--- config.mk ---
export PLATFORM = ihp-sg13g2
export DESIGN_NAME = disp_arbiter_flat
export DESIGN_NICKNAME = d
export VERILOG_FILES = /design/src/rtl/disp_pkg.sv /design/src/rtl/disp_arbiter_if.sv /design/src/rtl/disp_scan.sv /design/src/rtl/disp_arbiter.sv /design/src/flat_wrapper.sv
export SDC_FILE = /design/constraint.sdc
export NUM_CORES = 1
export LEC_CHECK = 0
export BUFFER_PORTS_ARGS = -buffer_cell sg13g2_buf_4
export CAP_MARGIN = 20
export CORE_MARGIN = 24
export CORE_UTILIZATION = 30
export CTS_CLUSTER_DIAMETER = 40
export DETAILED_ROUTE_END_ITERATION = 8
export GPL_TIMING_DRIVEN = 0
export HOLD_SLACK_MARGIN = 0.08
export PLACE_DENSITY = 0.46
export SLEW_MARGIN = 10
export SYNTH_ARGS = -nofsm -noshare
export SYNTH_HDL_FRONTEND = slang
export SYNTH_HIERARCHICAL = 1
export SYNTH_SLANG_ARGS = --single-unit
--- constraint.sdc ---
create_clock -name CLK -period 1.9 [get_ports CLK]
set_input_delay 0.285 -clock CLK [delete_from_list [all_inputs] [get_ports CLK]]
set_output_delay 0.285 -clock CLK [all_outputs]
set_load 0.02 [all_outputs]
--- src/rtl/disp_pkg.sv ---
// disp_pkg: shared constants and types for the display arbiter slice.
//   - digit codes (blank, dash), source encodings, FSM state type
//   - frame geometry: six 5-bit digit fields packed LSB-first (digit1 = [4:0])
package disp_pkg;

    localparam int DIGITS  = 6;
    localparam int DIG_W   = 5;
    localparam int FRAME_W = DIGITS * DIG_W;

    localparam logic [DIG_W-1:0] CODE_BLANK = 5'b10000;
    localparam logic [DIG_W-1:0] CODE_DASH  = 5'b10001;

    localparam logic SRC_VAL = 1'b0;
    localparam logic SRC_MSG = 1'b1;

    typedef enum logic {
        IDLE = 1'b0,
        HOLD = 1'b1
    } state_t;

    typedef logic [FRAME_W-1:0] frame_t;

    localparam frame_t FRAME_DASH = {DIGITS{CODE_DASH}};

    // Bit offset of digit field k (k = 0 is digit1).
    function automatic int dig_off(input int k);
        return DIG_W * k;
    endfunction

endpackage

--- src/rtl/disp_arbiter_if.sv ---
// disp_arbiter_if: requester/display bundle for disp_arbiter.
//   slave  : arbiter side (takes requests + frames, drives grants and display)
//   master : requester/display side
//   REQ_x/FRAME_x  request and its 30-bit frame, GNT_x one-cycle grant
//   BUSY/SRC       dwell flag and source of the held frame
//   OUT1..OUT6     held digit codes, SCAN_SEL/SCAN_CODE multiplexed scan
interface disp_arbiter_if;
    import disp_pkg::*;

    logic             REQ_VAL;
    frame_t           FRAME_VAL;
    logic             GNT_VAL;
    logic             REQ_MSG;
    frame_t           FRAME_MSG;
    logic             GNT_MSG;
    logic             BUSY;
    logic             SRC;
    logic [DIG_W-1:0] OUT1, OUT2, OUT3, OUT4, OUT5, OUT6;
    logic [DIGITS-1:0] SCAN_SEL;
    logic [DIG_W-1:0] SCAN_CODE;

    modport slave (
        input  REQ_VAL, FRAME_VAL, REQ_MSG, FRAME_MSG,
        output GNT_VAL, GNT_MSG, BUSY, SRC,
        output OUT1, OUT2, OUT3, OUT4, OUT5, OUT6, SCAN_SEL, SCAN_CODE
    );

    modport master (
        output REQ_VAL, FRAME_VAL, REQ_MSG, FRAME_MSG,
        input  GNT_VAL, GNT_MSG, BUSY, SRC,
        input  OUT1, OUT2, OUT3, OUT4, OUT5, OUT6, SCAN_SEL, SCAN_CODE
    );

endinterface

--- src/rtl/disp_scan.sv ---
// disp_scan: multiplexed digit scanner.
//   CLK, RST   clock, synchronous active-high reset
//   frame      held frame (digit1 in [4:0])
//   scan_sel   registered one-hot active digit, bit0 = digit1
//   scan_code  code of the active digit (combinational from frame and index)
// Free-running: a new frame shows on the current digit immediately.
module disp_scan
    import disp_pkg::*;
#(
    parameter int SCAN_DIV = 50000
) (
    input  logic              CLK,
    input  logic              RST,
    input  frame_t            frame,
    output logic [DIGITS-1:0] scan_sel,
    output logic [DIG_W-1:0]  scan_code
);

    localparam int DW = (SCAN_DIV > 1) ? $clog2(SCAN_DIV) : 1;

    logic [DW-1:0] div;
    logic [2:0]    idx;

    always_ff @(posedge CLK) begin
        if (RST) begin
            div      <= '0;
            idx      <= '0;
            scan_sel <= 6'b000001;
        end else if (div == DW'(SCAN_DIV - 1)) begin
            div      <= '0;
            idx      <= (idx == 3'd5) ? 3'd0 : idx + 3'd1;
            // rotating the one-hot keeps it equal to one-hot(idx)
            scan_sel <= {scan_sel[DIGITS-2:0], scan_sel[DIGITS-1]};
        end else begin
            div <= div + DW'(1);
        end
    end

    always_comb begin
        scan_code = CODE_BLANK;
        for (int k = 0; k < DIGITS; k++) begin
            if (idx == 3'(k)) scan_code = frame[dig_off(k) +: DIG_W];
        end
    end

endmodule

--- src/rtl/disp_arbiter.sv ---
// disp_arbiter: shares the six-digit display between the value path and the
// status-message path, one frame at a time, each held for HOLD_CYCLES.
//   CLK, RST  clock, synchronous active-high reset
//   bus       disp_arbiter_if.slave: REQ/FRAME/GNT per class, BUSY, SRC,
//             OUT1..OUT6, SCAN_SEL, SCAN_CODE
// Ties go to the class not served last; the first tie after reset goes to MSG.
module disp_arbiter
    import disp_pkg::*;
#(
    parameter int HOLD_CYCLES = 25000000,
    parameter int SCAN_DIV    = 50000
) (
    input  logic           CLK,
    input  logic           RST,
    disp_arbiter_if.slave  bus
);

    localparam int CW = (HOLD_CYCLES > 1) ? $clog2(HOLD_CYCLES) : 1;

    state_t        state, state_n;
    logic [CW-1:0] cnt, cnt_n;
    frame_t        frame, frame_n;
    logic          src, src_n;
    logic          last, last_n;
    logic          gv, gv_n;
    logic          gm, gm_n;

    logic          rv, rm, decide, win_msg;

    always_ff @(posedge CLK) begin
        if (RST) begin
            state <= IDLE;
            cnt   <= '0;
            frame <= FRAME_DASH;
            src   <= SRC_VAL;
            last  <= SRC_VAL;
            gv    <= 1'b0;
            gm    <= 1'b0;
        end else begin
            state <= state_n;
            cnt   <= cnt_n;
            frame <= frame_n;
            src   <= src_n;
            last  <= last_n;
            gv    <= gv_n;
            gm    <= gm_n;
        end
    end

    always_comb begin
        state_n = state;
        cnt_n   = cnt;
        frame_n = frame;
        src_n   = src;
        last_n  = last;
        gv_n    = 1'b0;
        gm_n    = 1'b0;

        // A class whose grant is currently showing still has its request up
        // for this cycle; with a one-cycle dwell that stale request would
        // otherwise be granted twice.
        rv      = bus.REQ_VAL & ~gv;
        rm      = bus.REQ_MSG & ~gm;
        decide  = (state == IDLE) || (cnt == '0);
        win_msg = rm & (~rv | (last == SRC_VAL));

        if (decide) begin
            if (rv | rm) begin
                state_n = HOLD;
                cnt_n   = CW'(HOLD_CYCLES - 1);
                frame_n = win_msg ? bus.FRAME_MSG : bus.FRAME_VAL;
                src_n   = win_msg;
                last_n  = win_msg;
                gv_n    = ~win_msg;
                gm_n    = win_msg;
            end else begin
                state_n = IDLE;
            end
        end else begin
            cnt_n = cnt - CW'(1);
        end
    end

    assign bus.GNT_VAL = gv;
    assign bus.GNT_MSG = gm;
    assign bus.BUSY    = (state == HOLD);
    assign bus.SRC     = src;
    assign bus.OUT1    = frame[dig_off(0) +: DIG_W];
    assign bus.OUT2    = frame[dig_off(1) +: DIG_W];
    assign bus.OUT3    = frame[dig_off(2) +: DIG_W];
    assign bus.OUT4    = frame[dig_off(3) +: DIG_W];
    assign bus.OUT5    = frame[dig_off(4) +: DIG_W];
    assign bus.OUT6    = frame[dig_off(5) +: DIG_W];

    disp_scan #(.SCAN_DIV(SCAN_DIV)) u_scan (
        .CLK       (CLK),
        .RST       (RST),
        .frame     (frame),
        .scan_sel  (bus.SCAN_SEL),
        .scan_code (bus.SCAN_CODE)
    );

endmodule

--- src/flat_wrapper.sv ---
// flat-port wrapper written by rule: the top's interface ports become plain ports
module disp_arbiter_flat import disp_pkg::*;
#(
    parameter int HOLD_CYCLES = 25000000,
    parameter int SCAN_DIV    = 50000
)
  (CLK, RST, bus_REQ_VAL, bus_FRAME_VAL, bus_REQ_MSG, bus_FRAME_MSG, bus_GNT_VAL, bus_GNT_MSG, bus_BUSY, bus_SRC, bus_OUT1, bus_OUT2, bus_OUT3, bus_OUT4, bus_OUT5, bus_OUT6, bus_SCAN_SEL, bus_SCAN_CODE);
  disp_arbiter_if bus_i ();
  input  logic CLK;
  input  logic RST;
  input wire logic [$bits(bus_i.REQ_VAL)-1:0] bus_REQ_VAL;
  input wire logic [$bits(bus_i.FRAME_VAL)-1:0] bus_FRAME_VAL;
  input wire logic [$bits(bus_i.REQ_MSG)-1:0] bus_REQ_MSG;
  input wire logic [$bits(bus_i.FRAME_MSG)-1:0] bus_FRAME_MSG;
  output wire logic [$bits(bus_i.GNT_VAL)-1:0] bus_GNT_VAL;
  output wire logic [$bits(bus_i.GNT_MSG)-1:0] bus_GNT_MSG;
  output wire logic [$bits(bus_i.BUSY)-1:0] bus_BUSY;
  output wire logic [$bits(bus_i.SRC)-1:0] bus_SRC;
  output wire logic [$bits(bus_i.OUT1)-1:0] bus_OUT1;
  output wire logic [$bits(bus_i.OUT2)-1:0] bus_OUT2;
  output wire logic [$bits(bus_i.OUT3)-1:0] bus_OUT3;
  output wire logic [$bits(bus_i.OUT4)-1:0] bus_OUT4;
  output wire logic [$bits(bus_i.OUT5)-1:0] bus_OUT5;
  output wire logic [$bits(bus_i.OUT6)-1:0] bus_OUT6;
  output wire logic [$bits(bus_i.SCAN_SEL)-1:0] bus_SCAN_SEL;
  output wire logic [$bits(bus_i.SCAN_CODE)-1:0] bus_SCAN_CODE;
  assign bus_i.REQ_VAL = bus_REQ_VAL;
  assign bus_i.FRAME_VAL = bus_FRAME_VAL;
  assign bus_i.REQ_MSG = bus_REQ_MSG;
  assign bus_i.FRAME_MSG = bus_FRAME_MSG;
  assign bus_GNT_VAL = bus_i.GNT_VAL;
  assign bus_GNT_MSG = bus_i.GNT_MSG;
  assign bus_BUSY = bus_i.BUSY;
  assign bus_SRC = bus_i.SRC;
  assign bus_OUT1 = bus_i.OUT1;
  assign bus_OUT2 = bus_i.OUT2;
  assign bus_OUT3 = bus_i.OUT3;
  assign bus_OUT4 = bus_i.OUT4;
  assign bus_OUT5 = bus_i.OUT5;
  assign bus_OUT6 = bus_i.OUT6;
  assign bus_SCAN_SEL = bus_i.SCAN_SEL;
  assign bus_SCAN_CODE = bus_i.SCAN_CODE;
  disp_arbiter #(.HOLD_CYCLES(HOLD_CYCLES), .SCAN_DIV(SCAN_DIV)) u_core (.CLK(CLK), .RST(RST), .bus(bus_i));
endmodule
==> reports/metrics.csv, run 1 <==
stage,metric,value,unit
run_status,status,finished with violations,
run_status,violated checks,fanout limit,
hold_path,Hold WC Path Type,in -> reg,
global_routing,number of global-route vias before repair,4362,
floorplanning,n_taps,0,
floorplanning,IO Pins,109,
power_and_ir_drop,Total Power,5.085,mW
power_and_ir_drop,Sequential Power Share,50.5,%
detailed_routing,DRT antenna net count,0,
critical_path,Reg2Reg Depth,11,
yosys,"area leader, netlist",dfrbpq_1,
detailed_routing,via count,4063,
sta,Final setup viols,0,
floorplanning,die footprint,48000,um2
critical_path,FF-to-FF End,u_core/frame[13],
yosys,Synth Register Bits,84,
yosys,Synth area leaders,"dfrbpq_1 (47%), mux2_1 (9.5%), nor2_1 (5.5%), nor3_2 (3.2%), o21ai_1 (2.6%)",
place,Final HPWL DP,17.39,mm
power_and_ir_drop,Comb pwr share,12.7,%
sta,final worst setup slack,0.1046,ns
power_and_ir_drop,worst vdd ir,4.122,mV
detailed_routing,TritonRoute pass-1 iters,4,
finish,share of cells above drive strength 1,24.57,%
sta,final worst path period need,1.795,ns
detailed_routing,DRC,0,
global_routing,first-pass GRT wire length,32.26,mm
sta,final clock skew,0.006151,ns
power_and_ir_drop,clock share of power,36.8,%
detailed_routing,initial DRC count,161,
yosys,share of the synthesized area in the top cell type,46.86,%
critical_path,Setup crit start,u_core/cnt[1],
floorplanning,Die X,219.1,um
sta,final cycle utilization of the critical path,94.49,%
cts,"Clk pin slew, worst setup/hold paths",0.03,ns
sta,hold slack,0.2475,ns
place,pre-CTS setup slack,-0.5600,ns
finish,area grow syn2layout,36.78,%
flow_run,max_cap viols,0,
sta,post-route setup TNS,0,ns
power_and_ir_drop,net switching power,0.9728,mW
sta,Slew @ Worst Pin,0.3525,ns
sta,slew margin rel.,85.94,%
floorplanning,Die Ht,219.1,um
yosys,Post-synth top flop,dfrbpq_1,
global_routing,initial antenna violation count,0,
cts,clock latency on the worst-skew pair,0.30,ns
cts,# clock sinks,84,
critical_path,RR Startpoint,u_core/cnt[1],
critical_path,crit path max fanout,8,
cts,TritonCTS clock tree,built,
place,port bufs,108,
yosys,synth warn,5,
yosys,post-synthesis sequential area ratio,46.86,%
global_routing,total global-route track usage,6.080,%
floorplanning,core footprint,28420,um2
detailed_routing,routed wire length,21.45,mm
power_and_ir_drop,Cell Int Power,4.111,mW
yosys,Yosys cell types,42,
sta,max-slew violations,0,
finish,"Core Util, Final",42.26,%
critical_path,startpoint types,flop,
critical_path,CP Class,reg -> reg,
sta,RSZ-0062 raised after global routing,no,
cts,CTS max path bufs,2,
power_and_ir_drop,Static Leak,1103,nW
global_routing,largest net degree at the start of global routing,17,
detailed_routing,wire per inst,28.64,um
sta,Final Hold Fails,0,
yosys,synthesized cell area,8782,um2
floorplanning,Initial Util,30.90,%
sta,max-fanout violation count,1,
place,GP Congestion,0.5782,
cts,TritonCTS Buffers,17,
global_routing,gr ovfl total,0,
detailed_routing,vias per std cell,5.425,
critical_path,Worst R2R Setup Slack,0.10,ns
finish,final layout net count,803,
finish,antenna fix cells,0,
yosys,Syn Area/Cell,17.42,um2
critical_path,crit path DAT,1.96,ns
power_and_ir_drop,switching share of power,19.13,%
power_and_ir_drop,PD cells,423.3,nW/um2
cts,CTS root buffer,buf_8,
critical_path,CP endpoint,u_core/frame[13],
critical_path,CP required,2.06,ns
yosys,Synth Instances,504,
floorplanning,FP Rows,44,
cts,H-tree lvl count,4,
critical_path,Setup crit end kind,flop,
sta,fmax,557.0,MHz
cell usage after synthesis, types with 4 or more instances:
master / count
a21oi_1: 24
a221oi_1: 12
a22oi_1: 7
and2_1: 7
buf_1: 19
buf_8: 4
dfrbpq_1: 84
inv_1: 20
mux2_1: 46
mux2_2: 6
nand2_1: 19
nand2b_1: 10
nand3_1: 15
nand3b_1: 5
nand4_1: 6
nor2_1: 66
nor2_2: 7
nor2b_1: 13
nor3_1: 19
nor3_2: 17
nor4_1: 13
o21ai_1: 25
or2_1: 13
xnor2_1: 13
xor2_1: 5
cells by family (layout without fill, tap and decap cells):
logic type | after synthesis | after routing | synth area share [%]
xor+xnor | 18 | 18 | 2.975
mux | 53 | 53 | 11.30
buf+inv | 51 | 214 | 5.785
simple gates | 221 | 221 | 23.91
compound gates | 75 | 75 | 9.006
flops | 84 | 84 | 46.86
other cells | 2 | 84 | 0.1653
final cells by class:
class                      count  area (um2)
buffer                        31       399.2
clock inverter                12       65.32
timing repair buffer         134        1776
tie                           84       609.6
fill                        1750       16410
multi-input combinational    367        4188
sequential                    84        4115
clock buffer                  17       749.3
inverter                      20       108.9
worst min path at each step:
stage,slack [ns],to,depth (start not counted),startpoint
2_1_floorplan,0.27,u_core/cnt[12],2,u_core/cnt[12]
3_3_place_gp,0.28,u_core/cnt[12],2,u_core/cnt[12]
3_5_place_dp,0.29,u_core/cnt[12],2,u_core/cnt[12]
4_1_cts,0.24,u_core/u_scan/idx[2],3,RST
5_1_grt,0.23,u_core/u_scan/idx[2],3,RST
6_report,0.25,u_core/u_scan/idx[2],3,RST
placed cells by master (no fill, tap or decap), types with 2 or more instances in the layout:
master and n:
and2_1 7, xnor2_1 13, a21o_1 3, or4_1 2, tiehi 84, nor3_1 19
nor4_2 5, nand2_1 19, nor2_1 66, buf_2 5, a221oi_1 12, mux2_2 6
nand2b_1 10, nand3_1 15, dfrbpq_1 84, nor2b_1 13, nor2_2 7, buf_1 40
nor3_2 17, or2_1 13, buf_4 113, buf_16 18, a21oi_2 3, o21ai_1 25
a21oi_1 24, nand3b_1 5, and4_1 2, mux2_1 46, buf_8 5, and3_1 2
xor2_1 5, a22oi_1 7, nor4_1 9, inv_1 32, nand4_1 6
layer usage:
metal | vias up | global-route usage [%] | wire length (um)
Metal5 | - | 0 | 0
Metal4 | 0 | 0 | 127
Metal3 | 26 | 10.17 | 9975
Metal2 | 1807 | 14.60 | 11350
Metal1 | 2230 | - | -
state kept, by name, indices dropped and copies added, names as in the netlist:
register                flops
u_core/bus.BUSY             1
u_core/frame               30
u_core/bus.GNT_VAL          1
u_core/bus.GNT_MSG          1
u_core/last                 1
u_core/cnt                 25
u_core/u_scan/div          16
u_core/u_scan/scan_sel      6
u_core/u_scan/idx           3
timing repair:
item / CTS / global route
setup endpoints to repair: 26 / 18
gates resized for setup: 5 / 6
setup buffers: 1 / 1
pin swaps: 2 / 3
hold buffers: 0 / 0
power groups by stage:
stage | combinational, mW | sequential [mW] | clock, mW
floorplan | 0.341 | 2.60 | 0
global placement | 0.629 | 2.58 | 0
detailed placement | 0.645 | 2.58 | 0
CTS | 0.651 | 2.57 | 1.93
global route | 0.708 | 2.58 | 2.01
finish | 0.645 | 2.57 | 1.87
stage by stage:
stage          instances  instance area, um2
2_1_floorplan        586                9377
3_3_place_gp         694               10940
3_5_place_dp         718               11120
4_1_cts              748               11960
5_1_grt              749               12010
6_report             749               12010
worst max-delay path, cell delays in order (launching register included):
cell,delay [ns]
dfrbpq_1,0.22
nor4_2,0.19
nand4_1,0.13
buf_4,0.13
nand3b_1,0.20
a21oi_2,0.16
buf_8,0.10
buf_4,0.15
buf_16,0.10
buf_2,0.12
nor2_1,0.06
nor3_2,0.09
No activity file was read; power rests on OpenSTA's default activity.
==> run 2: changes to the inputs <==
--- a/config.mk
+++ b/config.mk
@@ -8,12 +8,12 @@
 export BUFFER_PORTS_ARGS = -buffer_cell sg13g2_buf_4
 export CAP_MARGIN = 20
 export CORE_MARGIN = 24
-export CORE_UTILIZATION = 30
+export CORE_UTILIZATION = 45
 export CTS_CLUSTER_DIAMETER = 40
 export DETAILED_ROUTE_END_ITERATION = 8
 export GPL_TIMING_DRIVEN = 0
 export HOLD_SLACK_MARGIN = 0.08
-export PLACE_DENSITY = 0.46
+export PLACE_DENSITY = 0.68
 export SLEW_MARGIN = 10
 export SYNTH_ARGS = -nofsm -noshare
 export SYNTH_HDL_FRONTEND = slang
==> run 2 against run 1 <==
Compared with the run above: the run still ends with fanout limit unresolved; cell area hardly changed; critical path type unchanged; non-clock buffer count rose by 2; sequential power hardly changed; total power is 0.43% lower; clock power barely moved.
==> reports/metrics.csv, run 2 (synthesized netlist as in run 1, its figures left out) <==
stage,metric,value,unit,change
cts,CTS root buffer,buf_8,,
sta,slew margin rel.,82.73,%,-3.2 points
global_routing,largest net degree at the start of global routing,17,,unchanged
global_routing,total global-route track usage,7.584,%,+1.5 points
critical_path,FF-to-FF End,u_core/frame[5],,
place,GP Congestion,0.5869,,+1.5%
floorplanning,IO Pins,109,,unchanged
detailed_routing,DRT antenna net count,0,,unchanged
place,Final HPWL DP,16.17,mm,-7.0%
critical_path,crit path max fanout,7,,-1
cts,H-tree lvl count,4,,unchanged
power_and_ir_drop,Static Leak,521.5,nW,-53%
sta,max-fanout violation count,1,,unchanged
finish,share of cells above drive strength 1,24.10,%,-0.46 points
sta,final worst path period need,1.762,ns,-0.03386 ns
critical_path,crit path DAT,1.94,ns,-0.02 ns
finish,most frequent cells in the layout,"buf_4 (113), dfrbpq_1 (84), tiehi (84)",,
sta,max-slew violations,0,,unchanged
sta,final clock skew,0.004334,ns,-0.001817 ns
sta,hold slack,0.2537,ns,+0.006240 ns
floorplanning,n_taps,0,,unchanged
critical_path,Reg2Reg Depth,9,,-2
power_and_ir_drop,worst vdd ir,4.144,mV,+0.54%
power_and_ir_drop,Total Power,5.063,mW,-0.43%
detailed_routing,DRC,0,,unchanged
critical_path,"most used cell, CP",buf_1,,
cts,TritonCTS clock tree,built,,
sta,Final setup viols,0,,unchanged
detailed_routing,routed wire length,19.95,mm,-7.0%
finish,antenna fix cells,0,,unchanged
detailed_routing,via count,4177,,+2.8%
place,port bufs,108,,unchanged
cts,clock latency on the worst-skew pair,0.29,ns,about the same
sta,fmax,567.7,MHz,+1.9%
floorplanning,core footprint,19010,um2,-33%
flow_run,max_cap viols,0,,unchanged
critical_path,CP max-delay cell,mux2_2,,
critical_path,cell count along the critical path,9,,-2
floorplanning,die footprint,35230,um2,-27%
floorplanning,FP Rows,36,,-18%
finish,biggest regs,"u_core/frame (30), u_core/cnt (25), u_core/u_scan/div (16)",,
critical_path,RR Startpoint,u_core/cnt[8],,
detailed_routing,TritonRoute pass-1 iters,4,,unchanged
detailed_routing,wire per inst,26.56,um,-7.3%
floorplanning,Die Ht,187.7,um,-14%
critical_path,Worst R2R Setup Slack,0.14,ns,+0.03 ns
run_status,status,finished with violations,,
floorplanning,Initial Util,46.20,%,+15 points
sta,Slew @ Worst Pin,0.4330,ns,+0.08057 ns
critical_path,CP required,2.08,ns,+0.02 ns
critical_path,Setup crit start,u_core/cnt[8],,
sta,Final Hold Fails,0,,unchanged
sta,RSZ-0062 raised after global routing,no,,
finish,"Core Util, Final",63.24,%,+21 points
cts,CTS max path bufs,2,,unchanged
global_routing,number of global-route vias before repair,4250,,-2.6%
critical_path,CP endpoint,u_core/frame[5],,
power_and_ir_drop,PD cells,421.2,nW/um2,-0.50%
detailed_routing,vias per std cell,5.562,,+2.5%
critical_path,cell family with most CP delay,simple AND/OR/NAND/NOR gates,,
critical_path,CP Class,reg -> reg,,
sta,final cycle utilization of the critical path,92.71,%,-1.8 points
finish,Fill cells,976,,-44%
detailed_routing,initial DRC count,171,,+6.2%
floorplanning,Die X,187.7,um,-14%
critical_path,"Critical Path, Cell by Cell",nor4_2 -> nand4_1 -> buf_4 -> nand3b_1 -> a21oi_2 -> buf_1 -> buf_1 -> mux2_2 -> or2_1,,
critical_path,WP buf/inv,3,,-2
global_routing,first-pass GRT wire length,30.25,mm,-6.2%
hold_path,Hold WC Path Type,in -> reg,,
finish,Reg with most FFs,u_core/frame,,
critical_path,Setup crit end kind,flop,,
finish,area grow syn2layout,36.88,%,about the same
critical_path,startpoint types,flop,,
critical_path,crit-path max cell delay,0.23,ns,about the same
run_status,violated checks,fanout limit,,
sta,post-route setup TNS,0,ns,unchanged
global_routing,initial antenna violation count,0,,unchanged
finish,max FFs per register,30,,unchanged
cts,# clock sinks,84,,unchanged
finish,final layout net count,805,,+0.25%
cts,TritonCTS Buffers,17,,unchanged
finish,"most common cell after layout, fill and taps aside",buf_4,,
cts,"Clk pin slew, worst setup/hold paths",0.03,ns,about the same
global_routing,gr ovfl total,0,,unchanged
## run 2: cell count changes in the layout (fill, tap and decap cells not counted), sizes merged
cell	before	now
buf	181	183
## run 2: how the worst min path moves through the flow
stage	cells after the start	slack [ns]	end	start
2_1_floorplan	2	0.27	u_core/cnt[12]	u_core/cnt[12]
3_3_place_gp	2	0.28	u_core/cnt[12]	u_core/cnt[12]
3_5_place_dp	2	0.29	u_core/cnt[12]	u_core/cnt[12]
4_1_cts	3	0.24	u_core/u_scan/scan_sel[1]	RST
5_1_grt	3	0.24	u_core/u_scan/idx[1]	RST
6_report	3	0.25	u_core/u_scan/idx[1]	RST
## run 2: through the flow
step,setup slack (ns),instance area [um2],std cells
6_report,0.1385,12020,751
3_3_place_gp,0.09911,10940,694
4_1_cts,0.01867,11960,749
2_1_floorplan,0.3483,9377,586
5_1_grt,0.009050,12020,751
3_5_place_dp,-0.4733,11110,717
## run 2: layer usage
layer	global-route usage, %	wire, um	up-vias
Metal5	0	0	-
Metal2	18.97	10660	1883
Metal1	-	-	2231
Metal3	12.12	8872	63
Metal4	0	417	0
## run 2: repair_timing
action	CTS	global route
pin swaps	2	2
hold buffers	0	0
setup endpoints to repair	25	29
gates resized for setup	3	5
gates cloned	0	0
setup buffers	3	1
## run 2: cell type report
class                      count  area, um2  share of cell area (%)
sequential                    84       4115                   34.23
multi-input combinational    367       4188                   34.84
buffer                        31      399.2                   3.321
tie                           84      609.6                   5.072
inverter                      20      108.9                  0.9057
clock buffer                  17      749.3                   6.234
timing repair buffer         136       1785                   14.85
clock inverter                12      65.32                  0.5434
## run 2: tightest hold or removal path: stages
cell    delay [ns]
buf_4         0.08
nor3_1        0.04
mux2_1        0.11
## run 2: where the power goes
part | internal (mW) | total [mW] | switching, mW
combinational | 0.336 | 0.642 | 0.306
sequential | 2.50 | 2.56 | 0.0692
clock | 1.28 | 1.86 | 0.578
==> run 3: changes to the inputs <==
--- a/config.mk
+++ b/config.mk
@@ -7,13 +7,16 @@
 export LEC_CHECK = 0
 export BUFFER_PORTS_ARGS = -buffer_cell sg13g2_buf_4
 export CAP_MARGIN = 20
+export CELL_PAD_IN_SITES_DETAIL_PLACEMENT = 1
+export CELL_PAD_IN_SITES_GLOBAL_PLACEMENT = 1
 export CORE_MARGIN = 24
 export CORE_UTILIZATION = 45
 export CTS_CLUSTER_DIAMETER = 40
+export CTS_CLUSTER_SIZE = 8
 export DETAILED_ROUTE_END_ITERATION = 8
 export GPL_TIMING_DRIVEN = 0
 export HOLD_SLACK_MARGIN = 0.08
-export PLACE_DENSITY = 0.68
+export PLACE_DENSITY = 0.81
 export SLEW_MARGIN = 10
 export SYNTH_ARGS = -nofsm -noshare
 export SYNTH_HDL_FRONTEND = slang
==> run 3 against run 2 <==
Compared with the run above: the flow still finishes with violations (fanout limit); combinational power increased by 2%; critical endpoint is now u_core/frame[23]; flip-flop and latch count unchanged; cell area increased by 0.15%; clock skew increased by 0.0069 ns; critical path depth increased by 2; clock power about the same; first-iteration DRC count increased by 42%; worst hold slack improved by 0.0044 ns.
==> reports/metrics.csv, run 3 (synthesized netlist as in run 1, its figures left out) <==
stage,metric,value,unit,change
run_status,status,finished with violations,,
run_status,violated checks,fanout limit,,
place,Final HPWL DP,17.69,mm,+9.4%
sta,Final Hold Fails,0,,unchanged
finish,share of cells above drive strength 1,24.30,%,+0.20 points
floorplanning,FP Rows,36,,unchanged
detailed_routing,TritonRoute pass-1 iters,4,,unchanged
global_routing,gr ovfl total,0,,unchanged
floorplanning,Initial Util,46.20,%,unchanged
finish,"most common cell after layout, fill and taps aside",buf_4,,
critical_path,crit path max fanout,8,,+1
detailed_routing,DRC,0,,unchanged
critical_path,Reg2Reg Depth,11,,+2
detailed_routing,Metal3 wire len,9.206,mm,+3.8%
floorplanning,Die Ht,187.7,um,unchanged
flow_run,max_cap viols,0,,unchanged
critical_path,"Critical Path, Cell by Cell",nor4_2 -> nand4_1 -> buf_4 -> nand3b_1 -> a21oi_2 -> buf_8 -> buf_4 -> buf_16 -> buf_2 -> nor2_2 -> nor3_2,,
detailed_routing,wire per inst,29.37,um,+11%
critical_path,Setup crit end kind,flop,,
cts,CTS root buffer,buf_8,,
finish,Reg with most FFs,u_core/frame,,
floorplanning,IO Pins,109,,unchanged
sta,max-fanout violation count,1,,unchanged
detailed_routing,Metal4 wire length,569,um,+36%
finish,area grow syn2layout,37.09,%,
critical_path,crit-path max cell delay,0.21,ns,-0.02 ns
power_and_ir_drop,worst vdd ir,6.148,mV,+48%
floorplanning,Die X,187.7,um,unchanged
critical_path,WP buf/inv,5,,+2
detailed_routing,via count,4360,,+4.4%
sta,final worst path period need,1.771,ns,+0.009048 ns
detailed_routing,vias per std cell,5.790,,+4.1%
finish,biggest regs,"u_core/frame (30), u_core/cnt (25), u_core/u_scan/div (16)",,
cts,"Clk pin slew, worst setup/hold paths",0.03,ns,about the same
critical_path,CP required,2.06,ns,-0.02 ns
critical_path,FF-to-FF End,u_core/frame[23],,
global_routing,total global-route track usage,8.489,%,+0.91 points
critical_path,crit path DAT,1.93,ns,about the same
finish,max FFs per register,30,,unchanged
detailed_routing,initial DRC count,243,,+42%
sta,slew margin rel.,81.85,%,-0.88 points
cts,H-tree lvl count,4,,unchanged
critical_path,cell count along the critical path,11,,+2
place,GP Congestion,0.5885,,+0.27%
cts,CTS max path bufs,2,,unchanged
critical_path,Setup crit start,u_core/cnt[9],,
global_routing,first-pass GRT wire length,33.83,mm,+12%
finish,"Core Util, Final",63.34,%,+0.095 points
sta,post-route setup TNS,0,ns,unchanged
place,Cells after DPL,718,,+0.14%
sta,final clock skew,0.01120,ns,+0.006865 ns
place,port bufs,108,,unchanged
critical_path,"most used cell, CP",buf_4,,
power_and_ir_drop,Static Leak,441.5,nW,-15%
sta,Slew @ Worst Pin,0.4551,ns,+0.02209 ns
cts,TritonCTS clock tree,built,,
cts,TritonCTS Buffers,17,,unchanged
sta,max-slew violations,0,,unchanged
sta,final cycle utilization of the critical path,93.19,%,+0.48 points
sta,fmax,564.8,MHz,-0.51%
critical_path,startpoint types,flop,,
hold_path,Hold WC Path Type,in -> reg,,
critical_path,Worst R2R Setup Slack,0.13,ns,about the same
hold_path,Worst Hold Depth,3,,unchanged
critical_path,RR Startpoint,u_core/cnt[9],,
cts,# clock sinks,84,,unchanged
critical_path,CP endpoint,u_core/frame[23],,
critical_path,cell family with most CP delay,simple AND/OR/NAND/NOR gates,,
finish,most frequent cells in the layout,"buf_4 (113), dfrbpq_1 (84), tiehi (84)",,
power_and_ir_drop,PD cells,422.6,nW/um2,+0.32%
detailed_routing,DRT antenna net count,0,,unchanged
floorplanning,die footprint,35230,um2,unchanged
floorplanning,n_taps,0,,unchanged
finish,final layout net count,807,,+0.25%
global_routing,largest net degree at the start of global routing,17,,unchanged
sta,Final setup viols,0,,unchanged
floorplanning,core footprint,19010,um2,unchanged
critical_path,CP Class,reg -> reg,,
detailed_routing,Metal2 wire length,12.34,mm,+16%
cts,clock latency on the worst-skew pair,0.30,ns,about the same
critical_path,CP max-delay cell,dfrbpq_1,,
finish,Finished Layout Cells,753,,+0.27%
global_routing,initial antenna violation count,0,,unchanged
global_routing,number of global-route vias before repair,4659,,+9.6%
detailed_routing,routed wire length,22.11,mm,+11%
finish,antenna fix cells,0,,unchanged
-- run 3: cell types whose count changed in the layout (fill, tap and decap cells not counted), sizes merged --
cell and change:
buf +2
-- run 3: how the worst min path moves through the flow --
stage                         from                        end
CTS                            RST  u_core/u_scan/scan_sel[3]
finish                         RST  u_core/u_scan/scan_sel[3]
global placement    u_core/cnt[12]             u_core/cnt[12]
global route                   RST      u_core/u_scan/div[14]
floorplan           u_core/cnt[12]             u_core/cnt[12]
detailed placement  u_core/cnt[12]             u_core/cnt[12]
-- run 3: routing by layer --
metal   up-vias  part of all wire [%]  global-route usage, %
Metal1     2236                     -                      -
Metal4        0                   2.6                      0
Metal3       70                    42                  12.55
Metal5        -                     0                      0
Metal2     2054                    56                  22.54
-- run 3: power by group --
part / total [mW] / switching (mW) / internal, mW
Combinational: 0.657 / 0.317 / 0.340
Sequential: 2.56 / 0.0692 / 2.50
Clock: 1.87 / 0.587 / 1.28
-- run 3: through the flow --
stage | setup WS [ns] | area, um2 | power, mW | hold slack (ns)
final | 0.1294 | 12040 | 5.087 | 0.2581
after floorplan | 0.3483 | 9377 | 2.937 | 0.2701
after CTS | 0.01713 | 11990 | 5.110 | 0.2475
after detailed placement | -0.5261 | 11120 | 3.221 | 0.2929
after global routing | -0.009373 | 12040 | 5.257 | 0.2606
after global placement | 0.08989 | 10940 | 3.187 | 0.2835
-- run 3: tightest hold or removal path: cells and delay by family --
family                 cells  cell delay [ns]
AOI/OAI and AO/OA          1             0.04
buffers and inverters      2             0.19
-- run 3: cell type report --
| cell class | instances | area (um2) |
|---|---|---|
| Buffer | 31 | 399.2 |
| Multi-Input combinational cell | 367 | 4188 |
| Timing Repair Buffer | 138 | 1804 |
| Clock inverter | 12 | 65.32 |
| Clock buffer | 17 | 749.3 |
| Tie cell | 84 | 609.6 |
| Inverter | 20 | 108.9 |
| Sequential cell | 84 | 4115 |
| Fill cell | 1252 | 6969 |
-- run 3: timing repair --
action | in CTS | in global routing
pin swaps | 2 | 4
gates resized for setup | 7 | 3
endpoints found under the hold margin | 0 | 0
endpoints found under the setup margin | 26 | 17
hold buffers | 0 | 0
setup buffers | 2 | 4
